--- config.mk ---
export PLATFORM = asap7
export DESIGN_NAME = deserializer
export DESIGN_NICKNAME = d
export VERILOG_FILES = /design/src/rtl/deserializer.sv
export SDC_FILE = /design/constraint.sdc
export NUM_CORES = 1
export LEC_CHECK = 0
export ABC_CLOCK_PERIOD_IN_PS = 610
export BUFFER_PORTS_ARGS = -buffer_cell BUFx2_ASAP7_75t_R
export CAP_MARGIN = 10
export CORE_ASPECT_RATIO = 0.7
export CORE_MARGIN = 1
export CORE_UTILIZATION = 55
export CORNER = TC
export DETAILED_ROUTE_END_ITERATION = 8
export GPL_TIMING_DRIVEN = 0
export PLACE_DENSITY_LB_ADDON = 0.15
export RECOVER_POWER = 50
export REMOVE_ABC_BUFFERS = 1
export SLEW_MARGIN = 20
export SYNTH_ARGS = -nofsm -noshare
export SYNTH_HDL_FRONTEND = slang
export SYNTH_SLANG_ARGS = --single-unit
export TNS_END_PERCENT = 10
--- constraint.sdc ---
# times in ps, capacitances in fF
create_clock -name clk -period 610 [get_ports clk]
set_clock_uncertainty 20 [all_clocks]
set_input_delay 61 -clock clk [delete_from_list [all_inputs] [get_ports clk]]
set_output_delay 61 -clock clk [all_outputs]
set_load 2 [all_outputs]
--- src/rtl/deserializer.sv ---
// Serial-to-parallel receiver: start bit, PKT_W data bits LSB-first, optional even parity, stop bit.
// Optional feature: define PARITY_EN to expect an even-parity bit between the last data bit and stop.
module deserializer #(
  parameter int unsigned PKT_W = 32,
  parameter int unsigned CNT_W = 8
) (
  input  logic             clk,
  input  logic             rst,
  input  logic             din,
  output logic [PKT_W-1:0] data,
  output logic             data_en,
  output logic             frame_err,
  output logic [CNT_W-1:0] frame_cnt,
  output logic [CNT_W-1:0] err_cnt,
  output logic             busy
);

  localparam int unsigned      BC_W     = $clog2(PKT_W + 1);
  localparam logic [BC_W-1:0]  LAST_BIT = BC_W'(PKT_W - 1);
  localparam logic [CNT_W-1:0] CNT_MAX  = '1;

`ifdef PARITY_EN
  typedef enum logic [1:0] {IDLE, SHIFT, PARITY, STOP} state_t;
`else
  typedef enum logic [1:0] {IDLE, SHIFT, STOP} state_t;
`endif

  state_t            state;
  logic [PKT_W-1:0]  sreg;
  logic [BC_W-1:0]   bit_cnt;
  logic              frame_ok_c;

`ifdef PARITY_EN
  logic              par_bit;

  // Even parity over data plus parity bit must be zero, and stop must be low.
  always_comb begin
    frame_ok_c = 1'b0;
    frame_ok_c = !din && !(^{sreg, par_bit});
  end
`else
  always_comb begin
    frame_ok_c = 1'b0;
    frame_ok_c = !din;
  end
`endif

  always_ff @(posedge clk) begin
    if (rst) begin
      state     <= IDLE;
      sreg      <= '0;
      bit_cnt   <= '0;
      data      <= '0;
      data_en   <= 1'b0;
      frame_err <= 1'b0;
      frame_cnt <= '0;
      err_cnt   <= '0;
      busy      <= 1'b0;
`ifdef PARITY_EN
      par_bit   <= 1'b0;
`endif
    end else begin
      data_en   <= 1'b0;
      frame_err <= 1'b0;
      case (state)
        IDLE: begin
          if (din) begin
            state   <= SHIFT;
            busy    <= 1'b1;
            bit_cnt <= '0;
          end
        end
        SHIFT: begin
          sreg    <= {din, sreg[PKT_W-1:1]};
          bit_cnt <= bit_cnt + BC_W'(1);
          if (bit_cnt == LAST_BIT) begin
`ifdef PARITY_EN
            state <= PARITY;
`else
            state <= STOP;
`endif
          end
        end
`ifdef PARITY_EN
        PARITY: begin
          par_bit <= din;
          state   <= STOP;
        end
`endif
        STOP: begin
          state <= IDLE;
          busy  <= 1'b0;
          if (frame_ok_c) begin
            data    <= sreg;
            data_en <= 1'b1;
            if (frame_cnt != CNT_MAX) frame_cnt <= frame_cnt + CNT_W'(1);
          end else begin
            frame_err <= 1'b1;
            if (err_cnt != CNT_MAX) err_cnt <= err_cnt + CNT_W'(1);
          end
        end
        default: begin
          state <= IDLE;
          busy  <= 1'b0;
        end
      endcase
    end
  end

endmodule

**Word level (Yosys, flattened, before mapping)**

Cells that the tools add are included.

- Register bits: 91
- Word-level logic and storage cells: 40
- Input port bits: 3

- Bitwise gates (word level): 3
- $add $sub $neg: 3
- Muxes and demuxes: 9
- Reduce and logical (&&, ||, !) cells: 9
- Eq/ne operators: 7

Operators by type and width:

| cell | count |
|---|---|
| adder 8 x 1 -> 8 bit, second input constant | 2 |
| != test 8 bit, second input constant | 2 |
| one-hot mux 6 bit (2 select lines) | 1 |
| AND reduction 2 bit | 4 |
| adder 6 x 1 -> 6 bit, second input constant | 1 |
| equality test 6 x 5 -> 1 bit, second input constant | 1 |
| 2-to-1 mux 6 bit | 1 |
| AND reduction 3 bit | 2 |
| 2-to-1 mux 2 bit | 2 |
| != test 2 bit, second input constant | 2 |
| one-hot mux 2 bit (2 select lines) | 1 |
| 2-to-1 mux 1 bit | 3 |
| inverter 1 bit | 3 |
| equality test 2 x 1 -> 1 bit, second input constant | 1 |
| equality test 2 bit, second input constant | 1 |
| zero test 2 bit | 1 |
| one-hot mux 1 bit (2 select lines) | 1 |
| nonzero test 2 bit | 1 |
| OR reduction 2 bit | 1 |

**Depth between registers and ports, before layout**

Gate-level depths: netlist of the first run.

- Depth after elaboration: 3
- Depth in mapped cells: 6

**Worst setup path before layout of the first run**

Ideal clock, no wire load.

- Path type: register to register
- Start point: reg err_cnt[0]
- End point: reg err_cnt[5]
- Data arrival time: 244.1 ps
- Buffers on the path: 0
- Path slack: 339.1 ps
- Data required time: 583.2 ps
- Cell stages (with the launch flop): 5
- Setup time: 6.8 ps
- Cell sequence: DFFHQNx1 > OR4x1 > OR5x1 > OR3x1 > OA211x2

- Longest elaborated chain between the ends: 2

RTL lines:

| what | RTL line | source |
|---|---|---|
| from (decl) | 14 | `output logic [CNT_W-1:0] err_cnt,` |
| from (signal assigned) | 99 | `if (err_cnt != CNT_MAX) err_cnt <= err_cnt + CNT_W'(1);` |
| parallel branches: the longest is 2 deep, another holds adder 8 x 1 -> 8 bit | n/a |  |

Parallel ways; which one is timed is not known.
A chain may end at the register's enable or synchronous reset.

**Final worst setup path of the first run**

- Start point: reg state[1]
- End point: reg data[0]

- Longest elaborated chain between the ends: 2

RTL lines:

| what | RTL line | source |
|---|---|---|
| from (decl) | 28 | `state_t state;` |
| from (signal assigned) | 50 | `state <= IDLE;` |
| from (signal assigned) | 68 | `state <= SHIFT;` |
| from (signal assigned) | 80 | `state <= STOP;` |
| equality test 2 bit | 65 | `case (state)` |
| AND reduction 2 bit (no line) | n/a |  |
| to (signal assigned) | 94 | `data <= sreg;` |
| to (decl) | 10 | `output logic [PKT_W-1:0] data,` |

No other way between the ends.

==> results of run 1 <==
-- layout by cell type (no fill, tap or decap), types with 9 or more instances in the layout --
master,Yosys,final
INVx1,76,77
OR4x1,10,10
DFFHQNx1,91,91
BUFx2,25,56
OA211x2,69,69
AND3x1,11,11
NOR2x1,11,11
BUFx4,0,9
NAND2x1,67,67
OR3x1,13,13
-- sequential cells by signal (all words and copies together) (netlist names) --
name / flops
frame_cnt: 8
state: 2
busy: 1
frame_err: 1
sreg: 32
data_en: 1
data: 32
err_cnt: 8
bit_cnt: 6
-- critical path: stages, from the launching register on --
cell	delay, ps
DFFHQNx1	85
INVx1	45
AND3x1	61
BUFx6f	36
BUFx6f	26
NAND2x1	10
OA211x2	35
-- worst max-delay path by stage --
stage	startpoint	endpoint	slack, ps	depth (start not counted)
3_3_place_gp	state[1]$_SDFFE_PP0P_	data[0]$_SDFFE_PP0P_	96	3
2_1_floorplan	state[1]$_SDFFE_PP0P_	frame_cnt[1]$_SDFFE_PP0P_	158	4
4_1_cts	state[1]$_SDFFE_PP0P_	data[0]$_SDFFE_PP0P_	288	6
6_report	state[1]$_SDFFE_PP0P_	data[0]$_SDFFE_PP0P_	280	6
3_5_place_dp	state[1]$_SDFFE_PP0P_	data[3]$_SDFFE_PP0P_	292	6
5_1_grt	rst	data[9]$_SDFFE_PP0P_	267	4
-- power groups by stage --
stage | clock [mW] | sequential, mW | combinational (mW)
CTS | 0.110 | 0.187 | 0.0203
finish | 0.108 | 0.187 | 0.0196
global placement | 0 | 0.195 | 0.0191
floorplan | 0 | 0.194 | 0.0160
detailed placement | 0 | 0.195 | 0.0202
global route | 0.114 | 0.188 | 0.0209
-- through the flow --
stage	instances	total power, mW	util	cell area [um2]	hold slack, ps
global placement	507	0.214	0.610	58.7	42.0
finish	531	0.315	0.642	61.7	13.4
floorplan	394	0.210	-	53.1	35.7
detailed placement	516	0.215	0.626	60.2	42.6
global route	531	0.323	0.642	61.7	13.5
CTS	531	0.317	0.645	62.0	13.6
-- final cells by class --
type,instances,area (um2)
well taps,60,1.75
inverters,77,3.37
flip-flops and latches,91,26.5
fillers,552,34.5
clock buffers,15,1.79
repair buffers,62,5.10
multi-input cells,226,23.2
-- cell families (layout without fill, tap and decap cells) --
kind of cell | count (synthesis) | in the layout
flip-flops | 91 | 91
AND/OR/NAND/NOR | 127 | 127
AO/OA/AOI/OAI | 99 | 99
buffers and inverters | 102 | 154
-- per-layer routing --
layer	GRT usage	up-vias	wire length [um]
M1	-	1490	-
M2	0.190	1879	378
M3	0.134	142	382
M4	0.0319	41	65
M5	0.0247	0	29
M6	0	0	0
M7	0	-	0
==> out/qor.yml, run 1 <==
internal_power_mw: 0.244
grt_max_degree: 44
synth_warnings: 1
grt_use_total: 0.0772
synthCells: 419
hold_start: "rst"
first_pass_iters: 6
clock_power_share: 0.343
clk_pin_slew_ps: 26
hp-class: "input port to flop"
seq_power_share: 0.595
ir_worst_vdd_mv: 1.54
combinationalPowerShare: 0.062
tns_ps: 0
routed_wl_um: 857
end_kind: "flop"
synth_largest_area_cell: "DFFHQNx1"
rsz0062_at_grt: "no"
clk_latency_ps: 64
crit_fanout: 14
rrSetupSlack_ps: 280
yosysSeqAreaShare: 0.483
grt_first_pass_wirelength_mm: 1.49
fp-row-count: 30
drc: 0
period_share: 0.540
slew_violations: 0
cellLeakagePower_nw: 59.5
layout_setup_ws_ps: 280
grt_pass1_vias: 3428
yosysTopAreaCellShare: 0.483
core_area_um2: 96.2
maxCapViolations: 0
holdPathStages: 2
place.gp.congestion: 0.525
synth-simple-area-share: 0.211
post_cts.repair.setup_buffers: 0
synth_comb_area_leader: "compound AO/OA/AOI/OAI gates"
cts_hold_buf: 0
die_x_um: 13.9
ctsResizeCount: 0
p_sw_mw: 0.0709
worstSetupStartpointType: "flop"
die-area_um2: 144
p_sw_frac: 0.225
ys.flop_type: "DFFHQNx1"
clkSinkCount: 91
cts.htree.levels: 3
netlist_area_um2: 54.9
path_class: "flop to flop"
drtAntennaViolNets: 0
cts_tree: "done"
dp_slack_ps: 292
synth-xor-area-share: 0
avgSynthCellArea_um2: 0.131
relSlewSlack: 0.342
synth.distinct_cells: 24
die_y_um: 10.4
rr_endpoint: "data[0]$_SDFFE_PP0P_"
ios: 54
hold_path_end: "err_cnt[1]$_SDFFE_PP0P_"
reg2reg_depth: 6
vias: 3552
timing.final.setup_violations: 0
insertedDiodeCount: 0
critPathArrivalTime_ps: 368
drive_gt1_frac: 0.344
worstMarginPinSlew_ps: 211
yosysMostFrequentCell: "DFFHQNx1"
synth_compound_area_frac: 0.211
run_status: "finished clean"
synthArstFlopShare: 0
required_ps: 649
overflow: 0
ys_seq_elements: 91
drt_iter0_markers: 49
timing.fmax_mhz: 3030
dp_hpwl_um: 591
cts_buffers: 9
final_nets: 470
synth_fa_ha_area_frac: 0
powerDensity_nw_per_um2: 5100
areaGrowthSynthToFinish_pct: 12.4
portBuffers: 53
synthTopCellsByCount: "DFFHQNx1 (91), INVx1 (76), OA211x2 (69)"
synthTopCellsByArea: "DFFHQNx1 (48%), OA211x2 (15%), NAND2x1 (11%)"
start_util: 0.571
wire_per_inst_um: 1.61
crit-reg2reg-launch: "state[1]$_SDFFE_PP0P_"
final.min_clock_period_ps: 330
finalHoldViolations: 0
clockBufferDepth: 2
clock-root-buffer: "BUFx4"
avgViaCountPerCell: 6.69
(Power assumes the default switching activity.)
==> inputs of run 2 (changes only) <==
- ABC_CLOCK_PERIOD_IN_PS: 610 -> 344
- clock period: 610 -> 344 ps (I/O delays scaled with it)
==> run 2 against run 1 <==
Final area up 0.24%. Critical path depth stayed put. Non-clock buffer count increased by 2. Combinational power rose by 80%. Via count grew 0.42%. Critical endpoint unchanged. Largest power group unchanged.
==> out/qor.yml, run 2 (synthesis gave the netlist of run 1 again) <==
core_area_um2: 96.2  # unchanged
grt_use_total: 0.0775  # was 0.0772
final_nets: 472  # was 470
most-common-layout-cells: "DFFHQNx1 (91), INVx1 (77), OA211x2 (69)"  # unchanged
worstMarginPinSlew_ps: 211  # about the same
post_cts.repair.setup_buffers: 0  # unchanged
final.min_clock_period_ps: 329  # was 330 ps
drtAntennaViolNets: 0  # unchanged
fp-row-count: 30  # unchanged
portBuffers: 53  # unchanged
final_cells: 533  # was 531
crit_fanout: 14  # unchanged
avgViaCountPerCell: 6.69  # about the same
fin_hold_ws_ps: 2.32  # was 13.4 ps
routed_wl_um: 859  # was 857 um
place.gp.congestion: 0.525  # unchanged
run_status: "finished clean"  # unchanged
final_area_um2: 61.9  # was 61.7 um2
mostFrequentLayoutCell: "DFFHQNx1"  # unchanged
grt_first_pass_wirelength_mm: 1.50  # was 1.49 mm
grt_pass1_vias: 3440  # was 3428
path_class: "flop to flop"  # unchanged
start_util: 0.571  # unchanged
wire_per_inst_um: 1.61  # about the same
ir_worst_vdd_mv: 2.73  # was 1.54 mV
cellLeakagePower_nw: 59.6  # was 59.5 nW
tns_ps: 0  # unchanged
hp-class: "input port to flop"  # unchanged
areaGrowthSynthToFinish_pct: 12.7  # was 12.4%
worstSetupStartpointType: "flop"  # unchanged
ios: 54  # unchanged
overflow: 0  # unchanged
vias: 3567  # was 3552
drive_gt1_frac: 0.347  # was 0.344
dp_hpwl_um: 591  # unchanged
placed_area_um2: 60.2  # unchanged
timing.fmax_mhz: 3040  # was 3030 MHz
die-area_um2: 144  # unchanged
first_pass_iters: 6  # unchanged
top_regs: "data: 32 flops, sreg: 32 flops"  # unchanged
multi_input_area_um2: 23.2  # unchanged
clkSinkCount: 91  # unchanged
final_util: 0.643  # was 0.642
maxCapViolations: 0  # unchanged
rsz0062_at_grt: "no"  # unchanged
insertedDiodeCount: 0  # unchanged
cts.htree.levels: 3  # unchanged
end_kind: "flop"  # unchanged
clk_pin_slew_ps: 26  # about the same
required_ps: 383  # was 649 ps
drt_iter0_markers: 46  # was 49
relSlewSlack: 0.341  # was 0.342
finalHoldViolations: 0  # unchanged
critPathArrivalTime_ps: 368  # about the same
ctsResizeCount: 0  # unchanged
cts_hold_buf: 2  # was 0
cts_tree: "done"  # unchanged
die_y_um: 10.4  # unchanged
drc: 0  # unchanged
clockBufferDepth: 2  # unchanged
period_share: 0.956  # was 0.540
timing.final.setup_violations: 0  # unchanged
slew_violations: 0  # unchanged
die_x_um: 13.9  # unchanged
fill_cells: 556  # was 552
seq_area_um2: 26.5  # unchanged
cts_buffers: 9  # unchanged
powerDensity_nw_per_um2: 9020  # was 5100 nW/um2
grt_max_degree: 44  # unchanged
dpl.cell_count: 516  # unchanged
clock-root-buffer: "BUFx4"  # unchanged
clk_latency_ps: 64  # about the same
[run 2: cell count changes in the layout (fill, tap and decap cells not counted), sizes merged]
cell	delta
BUF	+2
[run 2: area by class of cell]
type,instances,share of cell area
clock buffer,15,0.0290
inverter,77,0.0544
multi-input combinational,226,0.375
sequential,91,0.429
tap,60,0.0283
timing repair buffer,64,0.0848
[run 2: layer usage]
| metal | share of wire | routed length (um) | vias up | track usage |
|---|---|---|---|---|
| M1 | - | - | 1494 | - |
| M2 | 0.44 | 377 | 1877 | 0.191 |
| M3 | 0.44 | 382 | 153 | 0.134 |
| M4 | 0.079 | 68 | 43 | 0.0319 |
| M5 | 0.035 | 30 | 0 | 0.0253 |
| M6 | 0 | 0 | 0 | 0 |
| M7 | 0 | 0 | - | 0 |
[run 2: metrics by stage]
| stage | worst slack, ps | power (mW) |
|---|---|---|
| 2_1_floorplan | -108 | 0.373 |
| 3_3_place_gp | -170 | 0.379 |
| 3_5_place_dp | 25.6 | 0.381 |
| 4_1_cts | 21.5 | 0.563 |
| 5_1_grt | 9.00 | 0.572 |
| 6_report | 15.3 | 0.558 |
[run 2: worst paths after layout]
path | from | end | slack [ps] | depth (start not counted)
worst min register to register | err_cnt[7]$_SDFFE_PP0P_ | err_cnt[7]$_SDFFE_PP0P_ | 43 | 1
worst min-delay path | rst | bit_cnt[4]$_SDFFE_PP0P_ | 2 | 3
worst max register to register | state[1]$_SDFFE_PP0P_ | data[0]$_SDFFE_PP0P_ | 15 | 6
worst max-delay path | state[1]$_SDFFE_PP0P_ | data[0]$_SDFFE_PP0P_ | 15 | 6
[run 2: critical path, cell delays in order (launching register included)]
cell	delay, ps
DFFHQNx1	85
INVx1	46
AND3x1	60
BUFx6f	36
BUFx6f	26
NAND2x1	10
OA211x2	35
[run 2: report_power, final]
part           switching [mW]  internal [mW]
Combinational          0.0194         0.0157
Sequential            0.00936          0.322
Clock                  0.0967         0.0945
Total                   0.125          0.433
==> inputs of run 3 (changes only) <==
- CORE_UTILIZATION: 55 -> 40
==> run 3 against run 2 <==
Die area increased by 31%. Highest routed layer unchanged. Sequential share of layout area shrank 0.64 points. Count of clock-buffer cells in the layout stayed put. Register-to-register slack worse by 2 ps. Largest power group unchanged.
==> out/qor.yml, run 3 (synthesis gave the netlist of run 1 again) <==
run_status: "finished clean"  # unchanged
seq_area_um2: 26.6  # was 26.5 um2
wl_m4_um: 46  # was 68 um
avgViaCountPerCell: 6.48  # was 6.69
powerDensity_nw_per_um2: 9120  # was 9020 nW/um2
slew_violations: 0  # unchanged
start_util: 0.406  # was 0.571
crit_end: "data[9]$_SDFFE_PP0P_"  # was data[0]$_SDFFE_PP0P_
routed_wl_um: 896  # was 859 um
timing.final.setup_violations: 0  # unchanged
insertedDiodeCount: 0  # unchanged
die_x_um: 16.0  # was 13.9 um
drive_gt1_frac: 0.356  # was 0.347
most-common-layout-cells: "DFFHQNx1 (90), INVx1 (76), OA211x2 (69)"  # was DFFHQNx1 (91), INVx1 (77), OA211x2 (69)
die-area_um2: 189  # was 144 um2
top_regs: "data: 32 flops, sreg: 32 flops"  # unchanged
holdPathStages: 3  # unchanged
ios: 54  # unchanged
reg2reg_depth: 7  # was 6
crit_top_cell: "BUFx6f"  # unchanged
finalHoldViolations: 0  # unchanged
rrSetupSlack_ps: 14  # was 15 ps
wl_m2_um: 404  # was 377 um
worstMarginPinSlew_ps: 153  # was 211 ps
final_nets: 473  # was 472
mostFrequentLayoutCell: "DFFHQNx1"  # unchanged
worstSetupPathDepth: 7  # was 6
relSlewSlack: 0.521  # was 0.341
clk_latency_ps: 66  # was 64 ps
cp_cell_sequence: "INVx1, AND3x2, BUFx6f, BUFx6f, BUFx6f, NAND2x1, OA211x2"  # was INVx1, AND3x1, BUFx6f, BUFx6f, NAND2x1, OA211x2
design_power_total_mw: 0.573  # was 0.558 mW
maxCapViolations: 0  # unchanged
overflow: 0  # unchanged
drt_iter0_markers: 96  # was 46
period_share: 0.960  # was 0.956
cts_buffers: 9  # unchanged
clock-root-buffer: "BUFx4"  # unchanged
cellLeakagePower_nw: 60.6  # was 59.6 nW
crit-reg2reg-launch: "state[1]$_SDFFE_PP0P_"  # unchanged
wire_per_inst_um: 1.64  # was 1.61 um
hp-class: "input port to flop"  # unchanged
place.gp.congestion: 0.515  # was 0.525
final.min_clock_period_ps: 330  # was 329 ps
critPathArrivalTime_ps: 372  # was 368 ps
final_cells: 547  # was 533
rr_endpoint: "data[9]$_SDFFE_PP0P_"  # was data[0]$_SDFFE_PP0P_
critical_path.top_delay_family: "buffers and inverters"  # unchanged
clk_pin_slew_ps: 26  # about the same
drtAntennaViolNets: 0  # unchanged
timing.fmax_mhz: 3030  # was 3040 MHz
required_ps: 385  # was 383 ps
slowest_stage: "DFFHQNx2"  # was DFFHQNx1
core_area_um2: 135  # was 96.2 um2
grt_first_pass_wirelength_mm: 1.50  # about the same
clockBufferDepth: 2  # unchanged
crit_start: "state[1]$_SDFFE_PP0P_"  # unchanged
areaGrowthSynthToFinish_pct: 14.4  # was 12.7%
worstSetupStartpointType: "flop"  # unchanged
rsz0062_at_grt: "no"  # unchanged
clkSinkCount: 91  # unchanged
grt_max_degree: 35  # was 44
portBuffers: 53  # unchanged
cp.buffers_inverters: 4  # was 3
post_cts.repair.setup_buffers: 0  # unchanged
path_class: "flop to flop"  # unchanged
die_y_um: 11.8  # was 10.4 um
drc: 0  # unchanged
max_stage_delay_ps: 86  # was 85 ps
fill_cells: 701  # was 556
dp_hpwl_um: 626  # was 591 um
multi_input_area_um2: 23.2  # about the same
route.m3.wl_um: 406  # was 382 um
cts.htree.levels: 3  # unchanged
grt_pass1_vias: 3336  # was 3440
fp-row-count: 36  # was 30
end_kind: "flop"  # unchanged
ir_worst_vdd_mv: 2.66  # was 2.73 mV
grt_use_total: 0.0612  # was 0.0775
crit_fanout: 15  # was 14
vias: 3544  # was 3567
dpl.cell_count: 529  # was 516
first_pass_iters: 4  # was 6
cts_tree: "done"  # unchanged
-- run 3: through the flow --
stage / utilization / hold slack (ps) / instance area, um2 / TNS [ps] / worst slack, ps
2_1_floorplan: - / 9.11 / 53.1 / -3767 / -108
3_5_place_dp: 0.448 / 42.4 / 60.7 / -6.79 / -1.56
4_1_cts: 0.464 / 0.0648 / 62.9 / 0 / 4.44
3_3_place_gp: 0.436 / 41.8 / 59.1 / -9080 / -176
5_1_grt: 0.464 / 0.740 / 62.9 / 0 / 7.10
6_report: 0.464 / 3.00 / 62.9 / 0 / 13.6
-- run 3: final cells by class --
class / count / share of cell area
Tap cell: 72 / 0.0334
Multi-Input combinational cell: 226 / 0.369
Sequential cell: 91 / 0.422
Inverter: 77 / 0.0538
Timing Repair Buffer: 65 / 0.0897
Clock inverter: 1 / 0.00162
Clock buffer: 15 / 0.0299
-- run 3: per-layer routing --
layer,share of wire,track usage
M2,0.45,0.137
M3,0.45,0.115
M4,0.051,0.0278
M5,0.042,0.0219
M6,0,0
M7,0,0
-- run 3: worst min-delay path: cells and delay by family --
kind                   cells  cell delay (ps)
buffers and inverters      2               52
AO/OA/AOI/OAI              1               16
-- run 3: power by group --
group | internal (mW) | total [mW] | switching [mW]
clock | 0.101 | 0.205 | 0.104
combinational | 0.0169 | 0.0366 | 0.0197
sequential | 0.322 | 0.332 | 0.00929
total | 0.440 | 0.573 | 0.133
-- run 3: worst min path at each step --
stage | startpoint | to | slack, ps
3_3_place_gp | err_cnt[7]$_SDFFE_PP0P_ | err_cnt[7]$_SDFFE_PP0P_ | 42
6_report | rst | err_cnt[1]$_SDFFE_PP0P_ | 3
5_1_grt | rst | err_cnt[1]$_SDFFE_PP0P_ | 0.7
2_1_floorplan | rst | bit_cnt[4]$_SDFFE_PP0P_ | 9
3_5_place_dp | err_cnt[7]$_SDFFE_PP0P_ | err_cnt[7]$_SDFFE_PP0P_ | 42
4_1_cts | rst | err_cnt[1]$_SDFFE_PP0P_ | 0.06
-- run 3: timing repair --
action / in CTS / in global routing
hold buffers: 2 / 0
gates resized for setup: 1 / 1
hold endpoints to repair: 14 / 0
setup endpoints to repair: 6 / 6
cloned: 0 / 0
